$ cat src/rtl/instruction_sequencer.sv
// Microcode sequencer: fetches from a synchronous instruction RAM, forwards datapath
// opcodes to the MasterController bus and executes loop/wait/halt opcodes internally.
module instruction_sequencer #(
  parameter int depth     = 2,
  parameter int D         = 1 << depth,
  parameter int W         = 16,
  parameter int insW      = (depth > 2) ? depth : 2,
  parameter int insD      = (D > W) ? D : W,
  parameter int insWidth  = 4 + 2 + 2 * insW + insD,
  parameter int PcW       = 10,
  parameter int LoopDepth = 2
) (
  input  logic                CLK,
  input  logic                RST,
  input  logic                start,
  input  logic [PcW-1:0]      startAddr,
  input  logic                abort,
  output logic [PcW-1:0]      imemAddr,
  output logic                imemEn,
  input  logic [insWidth-1:0] imemData,
  output logic [insWidth-1:0] instruction,
  output logic                busy,
  output logic                done,
  output logic                error
);

  localparam int SpW  = $clog2(LoopDepth + 1);
  localparam int StkN = 1 << SpW;

  localparam logic [3:0] OP_NOP   = 4'b0100;
  localparam logic [3:0] OP_LOOP  = 4'b0101;
  localparam logic [3:0] OP_ENDL  = 4'b0110;
  localparam logic [3:0] OP_HALT  = 4'b0111;
  localparam logic [3:0] OP_WAIT  = 4'b1101;
  localparam logic [insWidth-1:0] NOP_WORD = {OP_NOP, {(insWidth-4){1'b0}}};

  typedef enum logic [2:0] {S_IDLE, S_FETCH, S_EXEC, S_WAIT, S_DONE} state_t;

  state_t              state_q, state_d;
  logic [PcW-1:0]      pc_q, pc_d;
  logic [SpW-1:0]      sp_q, sp_d;
  logic [PcW-1:0]      stk_start_q [StkN];
  logic [PcW-1:0]      stk_start_d [StkN];
  logic [insD-1:0]     stk_cnt_q [StkN];
  logic [insD-1:0]     stk_cnt_d [StkN];
  logic [insD-1:0]     wait_cnt_q, wait_cnt_d;
  logic [insWidth-1:0] instr_q, instr_d;
  logic                busy_q, busy_d;
  logic                error_q, error_d;

  logic [3:0]          opcode;
  logic [insD-1:0]     count;
  logic [SpW-1:0]      sp_top;
  logic [PcW-1:0]      pc_inc;
  logic                advance;

  assign opcode = imemData[insWidth-1 -: 4];
  assign count  = imemData[insD-1:0];
  assign sp_top = sp_q - SpW'(1);
  assign pc_inc = pc_q + PcW'(1);

  always_comb begin
    state_d     = state_q;
    pc_d        = pc_q;
    sp_d        = sp_q;
    stk_start_d = stk_start_q;
    stk_cnt_d   = stk_cnt_q;
    wait_cnt_d  = wait_cnt_q;
    instr_d     = NOP_WORD;
    busy_d      = busy_q;
    error_d     = error_q;
    imemEn      = 1'b0;
    imemAddr    = '0;
    done        = (state_q == S_DONE);
    advance     = 1'b0;

    if (abort && state_q != S_IDLE) begin
      state_d = S_IDLE;
      busy_d  = 1'b0;
      sp_d    = '0;
    end else begin
      case (state_q)
        S_IDLE: begin
          if (start) begin
            pc_d    = startAddr;
            error_d = 1'b0;
            busy_d  = 1'b1;
            sp_d    = '0;
            state_d = S_FETCH;
          end
        end
        S_FETCH: begin
          imemEn   = 1'b1;
          imemAddr = pc_q;
          state_d  = S_EXEC;
        end
        S_EXEC: begin
          state_d = S_FETCH;
          advance = 1'b1;
          case (opcode)
            OP_NOP: ;
            OP_HALT: begin
              state_d = S_DONE;
              advance = 1'b0;
            end
            OP_WAIT: begin
              wait_cnt_d = count;
              if (count != '0) state_d = S_WAIT;
            end
            OP_LOOP: begin
              if (sp_q == SpW'(LoopDepth)) begin
                error_d = 1'b1;
                state_d = S_DONE;
                advance = 1'b0;
              end else begin
                // stored count is remaining repeats, so LOOP 0 and LOOP 1 both run once
                stk_start_d[sp_q] = pc_inc;
                stk_cnt_d[sp_q]   = (count == '0) ? '0 : count - insD'(1);
                sp_d              = sp_q + SpW'(1);
              end
            end
            OP_ENDL: begin
              if (sp_q == '0) begin
                error_d = 1'b1;
                state_d = S_DONE;
                advance = 1'b0;
              end else if (stk_cnt_q[sp_top] != '0) begin
                stk_cnt_d[sp_top] = stk_cnt_q[sp_top] - insD'(1);
                pc_d              = stk_start_q[sp_top];
                advance           = 1'b0;
              end else begin
                sp_d = sp_top;
              end
            end
            default: instr_d = imemData;
          endcase
          if (advance) begin
            if (pc_q == '1) begin
              error_d = 1'b1;
              state_d = S_DONE;
            end else begin
              pc_d = pc_inc;
            end
          end
        end
        S_WAIT: begin
          wait_cnt_d = wait_cnt_q - insD'(1);
          if (wait_cnt_q == insD'(1)) state_d = S_FETCH;
        end
        S_DONE: begin
          busy_d  = 1'b0;
          sp_d    = '0;
          state_d = S_IDLE;
        end
        default: state_d = S_IDLE;
      endcase
    end
  end

  always_ff @(posedge CLK) begin
    if (RST) begin
      state_q    <= S_IDLE;
      pc_q       <= '0;
      sp_q       <= '0;
      wait_cnt_q <= '0;
      instr_q    <= NOP_WORD;
      busy_q     <= 1'b0;
      error_q    <= 1'b0;
      for (int i = 0; i < StkN; i++) begin
        stk_start_q[i] <= '0;
        stk_cnt_q[i]   <= '0;
      end
    end else begin
      state_q     <= state_d;
      pc_q        <= pc_d;
      sp_q        <= sp_d;
      wait_cnt_q  <= wait_cnt_d;
      instr_q     <= instr_d;
      busy_q      <= busy_d;
      error_q     <= error_d;
      stk_start_q <= stk_start_d;
      stk_cnt_q   <= stk_cnt_d;
    end
  end

  assign instruction = instr_q;
  assign busy        = busy_q;
  assign error       = error_q;

endmodule
$ cat config.mk
export PLATFORM = ihp-sg13g2
export DESIGN_NAME = instruction_sequencer
export DESIGN_NICKNAME = d
export VERILOG_FILES = /design/src/rtl/instruction_sequencer.sv
export SDC_FILE = /design/constraint.sdc
export NUM_CORES = 1
export LEC_CHECK = 0
export ABC_AREA = 1
export BUFFER_PORTS_ARGS = -buffer_cell sg13g2_buf_2
export CORE_MARGIN = 20
export CORE_UTILIZATION = 51
export CTS_BUF_LIST = sg13g2_buf_2 sg13g2_buf_4 sg13g2_buf_8
export DETAILED_ROUTE_END_ITERATION = 8
export GPL_ROUTABILITY_DRIVEN = 0
export MAX_ROUTING_LAYER = Metal4
export PLACE_DENSITY = 0.72
export SLEW_MARGIN = 20
export SYNTH_ARGS = -nofsm -noshare
export SYNTH_HDL_FRONTEND = slang
export SYNTH_SLANG_ARGS = --single-unit
$ cat constraint.sdc
create_clock -name CLK -period 2.4 [get_ports CLK]
set_input_delay 0.48 -clock CLK [delete_from_list [all_inputs] [get_ports CLK]]
set_output_delay 0.48 -clock CLK [all_outputs]
set_load 0.02 [all_outputs]
==> Implementation_results.wiki, run 1 <==
{| class="wikitable"
! Metric !! Value
|-
| Status || finished, violations left
|-
| Violated checks || max-fanout violations
|-
| Initial Util || 52.6%
|-
| Antenna Violating Nets Remaining || 0
|-
| Peak Freq || 0.421 GHz
|-
| CP max stage delay || 200 ps
|-
| Slew Limit Headroom || 89.0%
|-
| Initial antenna violation count || 0
|-
| Category of the worst setup path launch point || flip-flop
|-
| Remaining DRCs || 0
|-
| Hold buffer count at cts || 0
|-
| Critical Setup Path Class || reg2reg
|-
| Placeable core region || 29700 um^2
|-
| Min-delay worst type || reg2reg
|-
| CTS tree || done
|-
| Warning count from the yosys run || 1
|-
| Number of global-route vias before repair || 8458
|-
| Sink Count || 150
|-
| Count of pins over their slew limit || 0
|-
| CTS HTree Levels || 5
|-
| Area Growth Syn to Fin || 25.6%
|-
| Number of max-capacitance violations reported || 0
|-
| Portion of the post-synthesis area used by sequential elements || 47.0%
|-
| NumNets Final || 1487
|-
| Share of the clock period used by the worst path || 98.9%
|-
| Mux contribution to synthesized area || 0%
|-
| Total routing usage reported by global routing || 14.2%
|-
| Die Footprint || 46300 um^2
|-
| Total leakage power || 735 nW
|-
| Number of buffers added on ports || 79
|-
| Latest clock arrival within the worst-skew pair || 310 ps
|-
| DP Area || 17800 um^2
|-
| N_diodes || 0
|-
| Count of state elements after synthesis || 150
|-
| Maximum number of pins on one net before global-route repair || 17
|-
| Final hold violation count || 0
|-
| Layout cell share with drive strength beyond 1 || 18.8%
|-
| First-pass DRT Iterations || 5
|-
| Reg clk slew, reported paths || 30 ps
|-
| Overall die width || 215 um
|-
| Number of max-fanout violations in the final report || 1
|-
| Gate count of the mapped netlist || 1078
|-
| Actual slew at the worst max-slew pin || 276 ps
|-
| Predominant post-synthesis flop cell || dfrbpq_1
|-
| Highest-delay cell along the critical path || dfrbpq_2
|-
| Post-layout min period || 2370 ps
|-
| Netlist cell types || 34
|-
| Final cell count without fillers || 1455
|-
| Area fraction in and, or, nand and nor cells after synthesis || 18.9%
|-
| CP Data Required Time || 2580 ps
|-
| Post-Synthesis Mean Instance Area || 14.5 um^2
|-
| Final wirelength || 36400 um
|-
| Fillers || 1554
|-
| Die height || 215 um
|-
| Number of placed instances, taps included || 1383
|-
| Global route total overflow || 0
|-
| Clock root buffer master || buf_8
|-
| Cell occurring most often along the worst timing path || nand2_1
|-
| Worst Path Max Fanout || 8
|-
| Num CTS Buffers || 49
|-
| Global-route wire length before repair || 55000 um
|-
| Chain of cells forming the critical path || buf_8, inv_2, nand3_1, nand2_1, nor2_2, nand2_2, nor3_2, nand4_1, nor3_2, nand4_1, buf_2, nor3_2, nand3_1, buf_4, nand2_2, nand3_1, buf_1, nand2_1, nand2_1, nand2_1, a21oi_1
|-
| Number of tap cells added at floorplan || 0
|-
| Clock skew || 7.96 ps
|-
| CTS Buffer Depth || 3
|-
| Number of vias per cell || 5.92
|-
| Iteration-0 DRC count of the detailed router || 502
|-
| Final non-filler cell area || 19600 um^2
|-
| Fraction of the mapped netlist area in compound gates || 23.4%
|-
| Setup repair after global routing missed its margin || true
|-
| CP Data Arrival Time || 2550 ps
|-
| Detailed-placement wirelength estimate || 27500 um
|-
| I/O pins || 80
|-
| Worst-case vdd ir drop || 4240 uV
|-
| Final setup violation count || 0
|-
| Largest family of logic cells by synthesized area || compound AO/OA/AOI/OAI gates
|-
| Fraction of synthesized cell area in xor and xnor cells || 1.76%
|-
| Summed instance area of the synthesized netlist || 15600 um^2
|-
| Mean routed wirelength per cell || 25.0 um
|-
| Vias || 8609
|-
| Number of placement rows || 45
|-
| Element type at the critical path end || flip-flop
|-
| P per Cell Area || 348 nW/um^2
|}
-- report_power, final --
| group | switching (mW) | internal (mW) | total [mW] |
|---|---|---|---|
| clock | 0.805 | 1.50 | 2.31 |
| sequential | 0.0477 | 3.50 | 3.54 |
| combinational | 0.664 | 0.317 | 0.982 |
| total | 1.52 | 5.32 | 6.84 |
-- metrics by stage --
stage                     util (%)  hold slack, ps  power [mW]  TNS, ps  setup slack [ps]
after CTS                     64.2             291        6.74        0              24.3
after detailed placement      60.0             283        4.45    -1100             -64.5
final                         66.1             291        6.84        0              25.2
after floorplan                  -             266        4.14        0               136
after global routing          66.1             303        7.07    -6640              -156
after global placement        60.0             278        4.43        0              19.5
-- per-layer routing --
metal	GRT usage, %	share of wire (%)	up-vias	routed length [um]
Metal5	-	0	-	0
Metal4	0	4.9	0	1790
Metal3	17.7	47	332	17200
Metal2	23.9	48	3903	17500
Metal1	-	-	4374	-
-- state kept, by name (all words and copies together) (netlist names) --
register and count:
pc_q 10, sp_q 2, stk_start_q 27, state_q 3
error 1, wait_cnt_q 16, stk_cnt_q 64, busy 1
instruction 26
-- critical path: cells and delay by family, from the launching register on --
kind | cells | cell delay (ps)
and+or+nand+nor | 15 | 1470
DFF | 1 | 200
buffers and inverters | 5 | 510
AOI/OAI and AO/OA | 1 | 50
-- cell type report --
cell class	instances	area, um^2	share of cell area (%)
timing repair buffer	240	2250	11.5
tie	150	1090	5.55
clock buffer	49	1160	5.89
sequential	150	7350	37.5
inverter	97	553	2.82
clock inverter	10	54.4	0.277
multi-input combinational	759	7170	36.5
-- synthesized netlist by cell type (2+ instances only) --
master | count | area (um^2)
nor2_2 | 4 | 43.5
buf_1 | 48 | 348
a21o_1 | 4 | 50.8
inv_2 | 6 | 43.5
nand2_2 | 11 | 120
nor3_1 | 13 | 118
nand3_1 | 35 | 318
a21oi_2 | 18 | 261
nor4_1 | 3 | 32.7
nand3b_1 | 2 | 25.4
nand4_1 | 6 | 65.3
nor3_2 | 3 | 49.0
a221oi_1 | 4 | 58.1
or2_1 | 4 | 36.3
dfrbpq_1 | 150 | 7350
nor2_1 | 82 | 595
xor2_1 | 3 | 43.5
nand2b_1 | 13 | 118
nor2b_2 | 3 | 38.1
buf_8 | 9 | 212
buf_4 | 6 | 87.1
a21oi_1 | 147 | 1330
a22oi_1 | 67 | 727
inv_1 | 90 | 490
o21ai_1 | 136 | 1230
nand2_1 | 159 | 1150
and2_1 | 7 | 63.5
buf_2 | 5 | 45.4
buf_16 | 3 | 136
xnor2_1 | 16 | 232
nor2b_1 | 18 | 163
-- cell families after synthesis --
family	after synthesis
compound gates	376
xor+xnor	19
buf+inv	168
flops	150
other cells	1
simple gates	364
-- final timing paths --
kind,startpoint,to,slack (ps),depth (start not counted)
worst max register to register,sp_q[0],pc_q[8],30,21
worst min-delay path,stk_start_q[33],stk_start_q[33],290,2
worst min register to register,stk_start_q[33],stk_start_q[33],290,2
worst max-delay path,sp_q[0],pc_q[8],30,21
-- what timing repair did --
item / CTS / global route
pin swaps: 2 / 21
gates resized for setup: 1 / 88
setup buffers: 1 / 12
endpoints found under the setup margin: 23 / 64
-- layout by cell type, fill, tap and decap left out, types with 5 or more instances in the layout --
master,Yosys,final
nand2b_1,13,13
nor2b_1,18,15
a21oi_1,147,119
nand2_1,159,129
xnor2_1,16,16
nand2_2,11,41
a22oi_1,67,67
tiehi,1,150
and2_1,7,6
nor2b_2,3,6
inv_2,6,7
nor2_1,82,81
a21oi_2,18,46
buf_8,9,68
inv_1,90,99
nand3_1,35,35
o21ai_1,136,136
nor3_1,13,13
dfrbpq_1,150,148
buf_2,5,86
buf_4,6,6
buf_1,48,129
nand4_1,6,6
nor2_2,4,5
No activity file was read; power rests on OpenSTA's default activity.
==> inputs of run 2 (changes only) <==
CORE_UTILIZATION = 31   (was 51)
CTS_BUF_LIST = sg13g2_buf_16   (was sg13g2_buf_2 sg13g2_buf_4 sg13g2_buf_8)
PLACE_DENSITY = default   (was 0.72)
==> run 2 against run 1 <==
  * The flow finishes with violations (max-fanout violations, negative setup slack)
  * Sequential share of layout area down 2.2 points
  * Global-route usage down 4.4 points
  * Wire length grew 3.9%
  * Clock skew up 4.8 ps
  * Critical endpoint unchanged
  * Largest cell class unchanged
==> Implementation_results.wiki, run 2 (same netlist as run 1, synthesis figures left out) <==
{| class="wikitable"
! Metric !! Value
|-
| Final setup violation count || 5
|-
| N_diodes || 0
|-
| Setup repair after global routing missed its margin || true
|-
| Sum of negative setup slack || -42.4 ps
|-
| Worst reg-to-reg path cell count || 22
|-
| Clock skew || 12.7 ps
|-
| Worst setup margin || -15.7 ps
|-
| Share of the clock period used by the worst path || 101%
|-
| Total routing usage reported by global routing || 9.82%
|-
| Total leakage power || 1900 nW
|-
| Violated checks || max-fanout violations, negative setup slack
|-
| Overall die width || 265 um
|-
| CP Data Arrival Time || 2580 ps
|-
| Largest register FFs || 64
|-
| I/O pins || 80
|-
| Final wirelength || 37900 um
|-
| Hold buffer count at cts || 0
|-
| Crit path launch || sp_q[1]
|-
| DP Area || 18000 um^2
|-
| Detailed-placement wirelength estimate || 29200 um
|-
| P per Cell Area || 413 nW/um^2
|-
| CTS HTree Levels || 5
|-
| NumNets Final || 1499
|-
| Most common library cell in the layout ignoring fill and taps || tiehi
|-
| Clock root buffer master || buf_16
|-
| End of the critical path || pc_q[8]
|-
| Status || finished, violations left
|-
| Uppermost signal routing layer after detailed routing || Metal4
|-
| Element type at the critical path end || flip-flop
|-
| Min-delay worst type || reg2reg
|-
| Mean routed wirelength per cell || 25.8 um
|-
| Actual slew at the worst max-slew pin || 407 ps
|-
| Area Growth Syn to Fin || 33.3%
|-
| Metal3 Routed Length || 16200 um
|-
| Reg clk slew, reported paths || 20 ps
|-
| Number of placement rows || 58
|-
| Category of the worst setup path launch point || flip-flop
|-
| Number of global-route vias before repair || 8780
|-
| Multi-input logic area || 7190 um^2
|-
| Maximum number of pins on one net before global-route repair || 17
|-
| Most flops, register || stk_cnt_q
|-
| Sequential cell area || 7350 um^2
|-
| Metal2 WL || 19200 um
|-
| CP Data Required Time || 2570 ps
|-
| Critical Setup Path Class || reg2reg
|-
| Endpoint of the lowest-slack register-to-register path || pc_q[8]
|-
| Number of vias per cell || 5.88
|-
| CTS tree || done
|-
| Worst Path Max Fanout || 5
|-
| Placeable core region || 49100 um^2
|-
| CTS Buffer Depth || 3
|-
| Final non-filler cell area || 20800 um^2
|-
| Worst-case vdd ir drop || 8830 uV
|-
| Vias || 8622
|-
| Die Footprint || 70000 um^2
|-
| Layout cell share with drive strength beyond 1 || 19.6%
|-
| Routed wl Metal4 || 2490 um
|-
| Final hold violation count || 0
|-
| R2R Setup Slk || -20 ps
|-
| Global-route wire length before repair || 58300 um
|-
| Antenna Violating Nets Remaining || 0
|-
| First-pass DRT Iterations || 4
|-
| Initial antenna violation count || 0
|-
| Latest clock arrival within the worst-skew pair || 290 ps
|-
| Post-layout min period || 2420 ps
|-
| Finished Core Util || 42.4%
|-
| Worst slack on hold paths || 289 ps
|-
| Count of pins over their slew limit || 0
|-
| Fillers || 3006
|-
| Reg-to-Reg Start || sp_q[1]
|-
| Number of max-capacitance violations reported || 0
|-
| Global route total overflow || 0
|-
| Commonest non-fill, non-tap cells in the layout || 150 x tiehi, 148 x dfrbpq_1, 136 x o21ai_1
|-
| Num CTS Buffers || 49
|-
| Number of max-fanout violations in the final report || 1
|-
| Slew Limit Headroom || 83.8%
|-
| Sink Count || 150
|-
| Number of buffers added on ports || 79
|-
| Place WS || -62.1 ps
|-
| Remaining DRCs || 0
|-
| Iteration-0 DRC count of the detailed router || 509
|-
| Die height || 265 um
|-
| Initial Util || 31.8%
|-
| Number of tap cells added at floorplan || 0
|-
| Peak Freq || 0.414 GHz
|}
==> run 2: final cells by class <==
cell class                      instances  share of cell area (%)
Tie cell                              150                    5.23
Timing Repair Buffer                  252                    11.4
Clock inverter                         10                   0.261
Inverter                               97                    2.65
Sequential cell                       150                    35.3
Multi-Input combinational cell        759                    34.5
Clock buffer                           49                    10.7
==> run 2: worst min path at each step <==
| stage | startpoint | slack (ps) | depth (start not counted) | endpoint |
|---|---|---|---|---|
| 2_1_floorplan | stk_start_q[3] | 270 | 2 | stk_start_q[3] |
| 3_3_place_gp | stk_start_q[23] | 280 | 2 | stk_start_q[23] |
| 3_5_place_dp | stk_start_q[33] | 280 | 2 | stk_start_q[33] |
| 4_1_cts | stk_start_q[33] | 290 | 2 | stk_start_q[33] |
| 5_1_grt | imemData[20] | 300 | 2 | instruction[20] |
| 6_report | stk_start_q[33] | 290 | 2 | stk_start_q[33] |
==> run 2: report_power, final <==
| part | switching (mW) | internal (mW) |
|---|---|---|
| combinational | 0.677 | 0.340 |
| clock | 1.07 | 2.97 |
| sequential | 0.0514 | 3.50 |
==> run 2: routing by layer <==
metal | track usage, % | up-vias
Metal5 | - | -
Metal4 | 0.596 | 0
Metal3 | 10.8 | 335
Metal2 | 17.8 | 3905
Metal1 | - | 4382
==> run 2: stage by stage <==
| stage | instances | total power, mW |
|---|---|---|
| 3_3_place_gp | 1400 | 4.48 |
| 3_5_place_dp | 1400 | 4.49 |
| 5_1_grt | 1467 | 8.86 |
| 6_report | 1467 | 8.60 |
| 2_1_floorplan | 1227 | 4.14 |
| 4_1_cts | 1459 | 8.53 |
==> run 2: timing repair <==
action	4_1_cts	5_1_grt
setup endpoints to repair	0	65
gates resized for setup	0	91
setup buffers	0	9
==> run 2: critical path, cell delays in order (launching register included) <==
cell and delay (ps):
dfrbpq_2 200, buf_8 90, inv_8 30, buf_1 70
nand2_2 70, buf_1 80, o21ai_1 50, a221oi_1 160
nand4_1 230, nor3_2 140, nand4_1 140, buf_2 120
nor3_2 140, nand3_1 160, buf_4 130, nand2_2 30
nand3_1 80, buf_4 110, buf_2 90, nand2_2 40
nand2_2 50, nand2_1 40, a21oi_1 50
==> inputs of run 3 (changes only) <==
BUFFER_PORTS_ARGS = default   (was -buffer_cell sg13g2_buf_2)
DONT_BUFFER_PORTS = 1   (was default)
==> run 3 against run 2 <==
  * Highest routed layer unchanged
  * Critical path depth down 2
  * Register-to-register slack worse by 40 ps
  * Critical path type unchanged
  * Non-clock buffer count down 91
  * Largest power group unchanged
  * Combinational power down 11%
  * The flow still finishes with violations (max-fanout violations, negative setup slack)
==> Implementation_results.wiki, run 3 (same netlist as run 1, synthesis figures left out) <==
{| class="wikitable"
! Metric !! Value
|-
| Status || finished, violations left
|-
| Violated checks || max-fanout violations, negative setup slack
|-
| CTS tree || done
|-
| I/O pins || 80
|-
| Number of buffers added on ports || 0
|-
| Num CTS Buffers || 49
|-
| Number of vias per cell || 6.06
|-
| Share of the clock period used by the worst path || 102%
|-
| Overall die width || 265 um
|-
| R2R Setup Slk || -60 ps
|-
| Hold buffer count at cts || 0
|-
| Fillers || 3028
|-
| Initial antenna violation count || 0
|-
| Setup repair after global routing missed its margin || true
|-
| Global route total overflow || 0
|-
| Critical Setup Path Class || reg2reg
|-
| Number of placement rows || 58
|-
| Vias || 8336
|-
| CP Data Arrival Time || 2620 ps
|-
| Number of placed instances, taps included || 1299
|-
| Most flops, register || stk_cnt_q
|-
| Clock root buffer master || buf_16
|-
| Place WS || -15.6 ps
|-
| Iteration-0 DRC count of the detailed router || 510
|-
| Final setup violation count || 24
|-
| Largest register FFs || 64
|-
| Die height || 265 um
|-
| Category of the worst setup path launch point || flip-flop
|-
| NumNets Final || 1408
|-
| Number of max-fanout violations in the final report || 1
|-
| Commonest non-fill, non-tap cells in the layout || 150 x tiehi, 148 x dfrbpq_1, 142 x nand2_1
|-
| Final cell count without fillers || 1376
|-
| P per Cell Area || 428 nW/um^2
|-
| Final non-filler cell area || 19800 um^2
|-
| Reg-to-Reg Start || sp_q[0]
|-
| Most common library cell in the layout ignoring fill and taps || tiehi
|-
| Worst-case vdd ir drop || 38500 uV
|-
| Element type at the critical path end || flip-flop
|-
| Count of pins over their slew limit || 0
|-
| Crit path launch || sp_q[0]
|-
| Total leakage power || 1950 nW
|-
| Slew Limit Headroom || 78.7%
|-
| DP Area || 17100 um^2
|-
| Worst setup margin || -56.0 ps
|-
| Maximum number of pins on one net before global-route repair || 17
|-
| Final wirelength || 36400 um
|-
| Area Growth Syn to Fin || 26.9%
|-
| CP Data Required Time || 2570 ps
|-
| Actual slew at the worst max-slew pin || 533 ps
|-
| Worst Path Max Fanout || 8
|-
| Sink Count || 150
|-
| CTS Buffer Depth || 3
|-
| Post-layout min period || 2460 ps
|-
| Finished Core Util || 40.4%
|-
| Mean routed wirelength per cell || 26.4 um
|-
| Min-delay worst type || in2reg
|-
| Initial Util || 31.8%
|-
| Layout cell share with drive strength beyond 1 || 12.6%
|-
| Remaining DRCs || 0
|-
| Peak Freq || 0.407 GHz
|-
| Reg clk slew, reported paths || 20 ps
|-
| Latest clock arrival within the worst-skew pair || 300 ps
|-
| First-pass DRT Iterations || 5
|-
| Number of max-capacitance violations reported || 0
|-
| End of the critical path || stk_cnt_q[40]
|-
| N_diodes || 0
|-
| Total routing usage reported by global routing || 9.38%
|-
| Final hold violation count || 0
|-
| Worst reg-to-reg path cell count || 20
|-
| Clock skew || 20.7 ps
|-
| Detailed-placement wirelength estimate || 27900 um
|-
| Number of tap cells added at floorplan || 0
|-
| CTS HTree Levels || 5
|-
| Die Footprint || 70000 um^2
|-
| Number of global-route vias before repair || 8292
|-
| Endpoint of the lowest-slack register-to-register path || stk_cnt_q[40]
|-
| Antenna Violating Nets Remaining || 0
|-
| Sum of negative setup slack || -659 ps
|-
| Global-route wire length before repair || 55700 um
|-
| Placeable core region || 49100 um^2
|}
[run 3: changes by cell type in the layout (fill, tap and decap cells not counted), sizes merged]
cell,delta
buf,-91
[run 3: layer usage]
layer	part of all wire [%]	global-route usage [%]	vias to the layer above	routed length [um]
Metal2	51	17.1	3830	18600
Metal1	-	-	4211	-
Metal4	5.7	0.267	0	2080
Metal3	43	10.5	295	15700
Metal5	0	-	-	0
[run 3: worst min-delay path by stage]
| stage | slack, ps | cells past startpoint | start | end |
|---|---|---|---|---|
| global route | 210 | 1 | RST | wait_cnt_q[3] |
| detailed placement | 280 | 2 | stk_start_q[23] | stk_start_q[23] |
| floorplan | 270 | 2 | stk_start_q[3] | stk_start_q[3] |
| finish | 250 | 1 | RST | wait_cnt_q[3] |
| CTS | 220 | 1 | RST | wait_cnt_q[3] |
| global placement | 280 | 2 | stk_start_q[23] | stk_start_q[23] |
[run 3: report_power, final]
part	internal [mW]	switching, mW	total (mW)
Combinational	0.297	0.610	0.907
Clock	2.97	1.05	4.02
Sequential	3.50	0.0615	3.56
Total	6.76	1.73	8.49
[run 3: worst max-delay path: stages (launching register included)]
cell and delay [ps]:
dfrbpq_2 210, buf_2 120, nand3_1 50, nand2_1 80, nor2_2 100, nand2_2 110
nor3_2 120, nand4_1 210, nor3_2 140, nand4_1 150, buf_2 120, nor3_2 140
nand3_1 110, buf_4 110, nand2b_2 120, nand2_2 70, nor2b_2 60, buf_4 90
buf_4 90, o21ai_1 100, a21oi_1 50
[run 3: timing repair]
| item | in CTS | in global routing |
|---|---|---|
| gates resized for setup | 1 | 58 |
| pin swaps | 0 | 15 |
| endpoints found under the setup margin | 25 | 63 |
| setup buffers | 0 | 19 |
[run 3: through the flow]
step / total power, mW / hold slack (ps)
2_1_floorplan: 4.14 / 266
3_3_place_gp: 4.42 / 277
3_5_place_dp: 4.43 / 280
4_1_cts: 8.46 / 219
5_1_grt: 8.75 / 207
6_report: 8.49 / 246
[run 3: layout make-up]
type                            instances  area (um^2)  share of cell area, %
Inverter                               97          552                   2.78
Tie cell                              150         1090                   5.49
Multi-Input combinational cell        759         7050                   35.5
Clock inverter                         10         54.4                  0.274
Clock buffer                           49         2220                   11.2
Timing Repair Buffer                  161         1520                   7.67
Sequential cell                       150         7350                   37.1
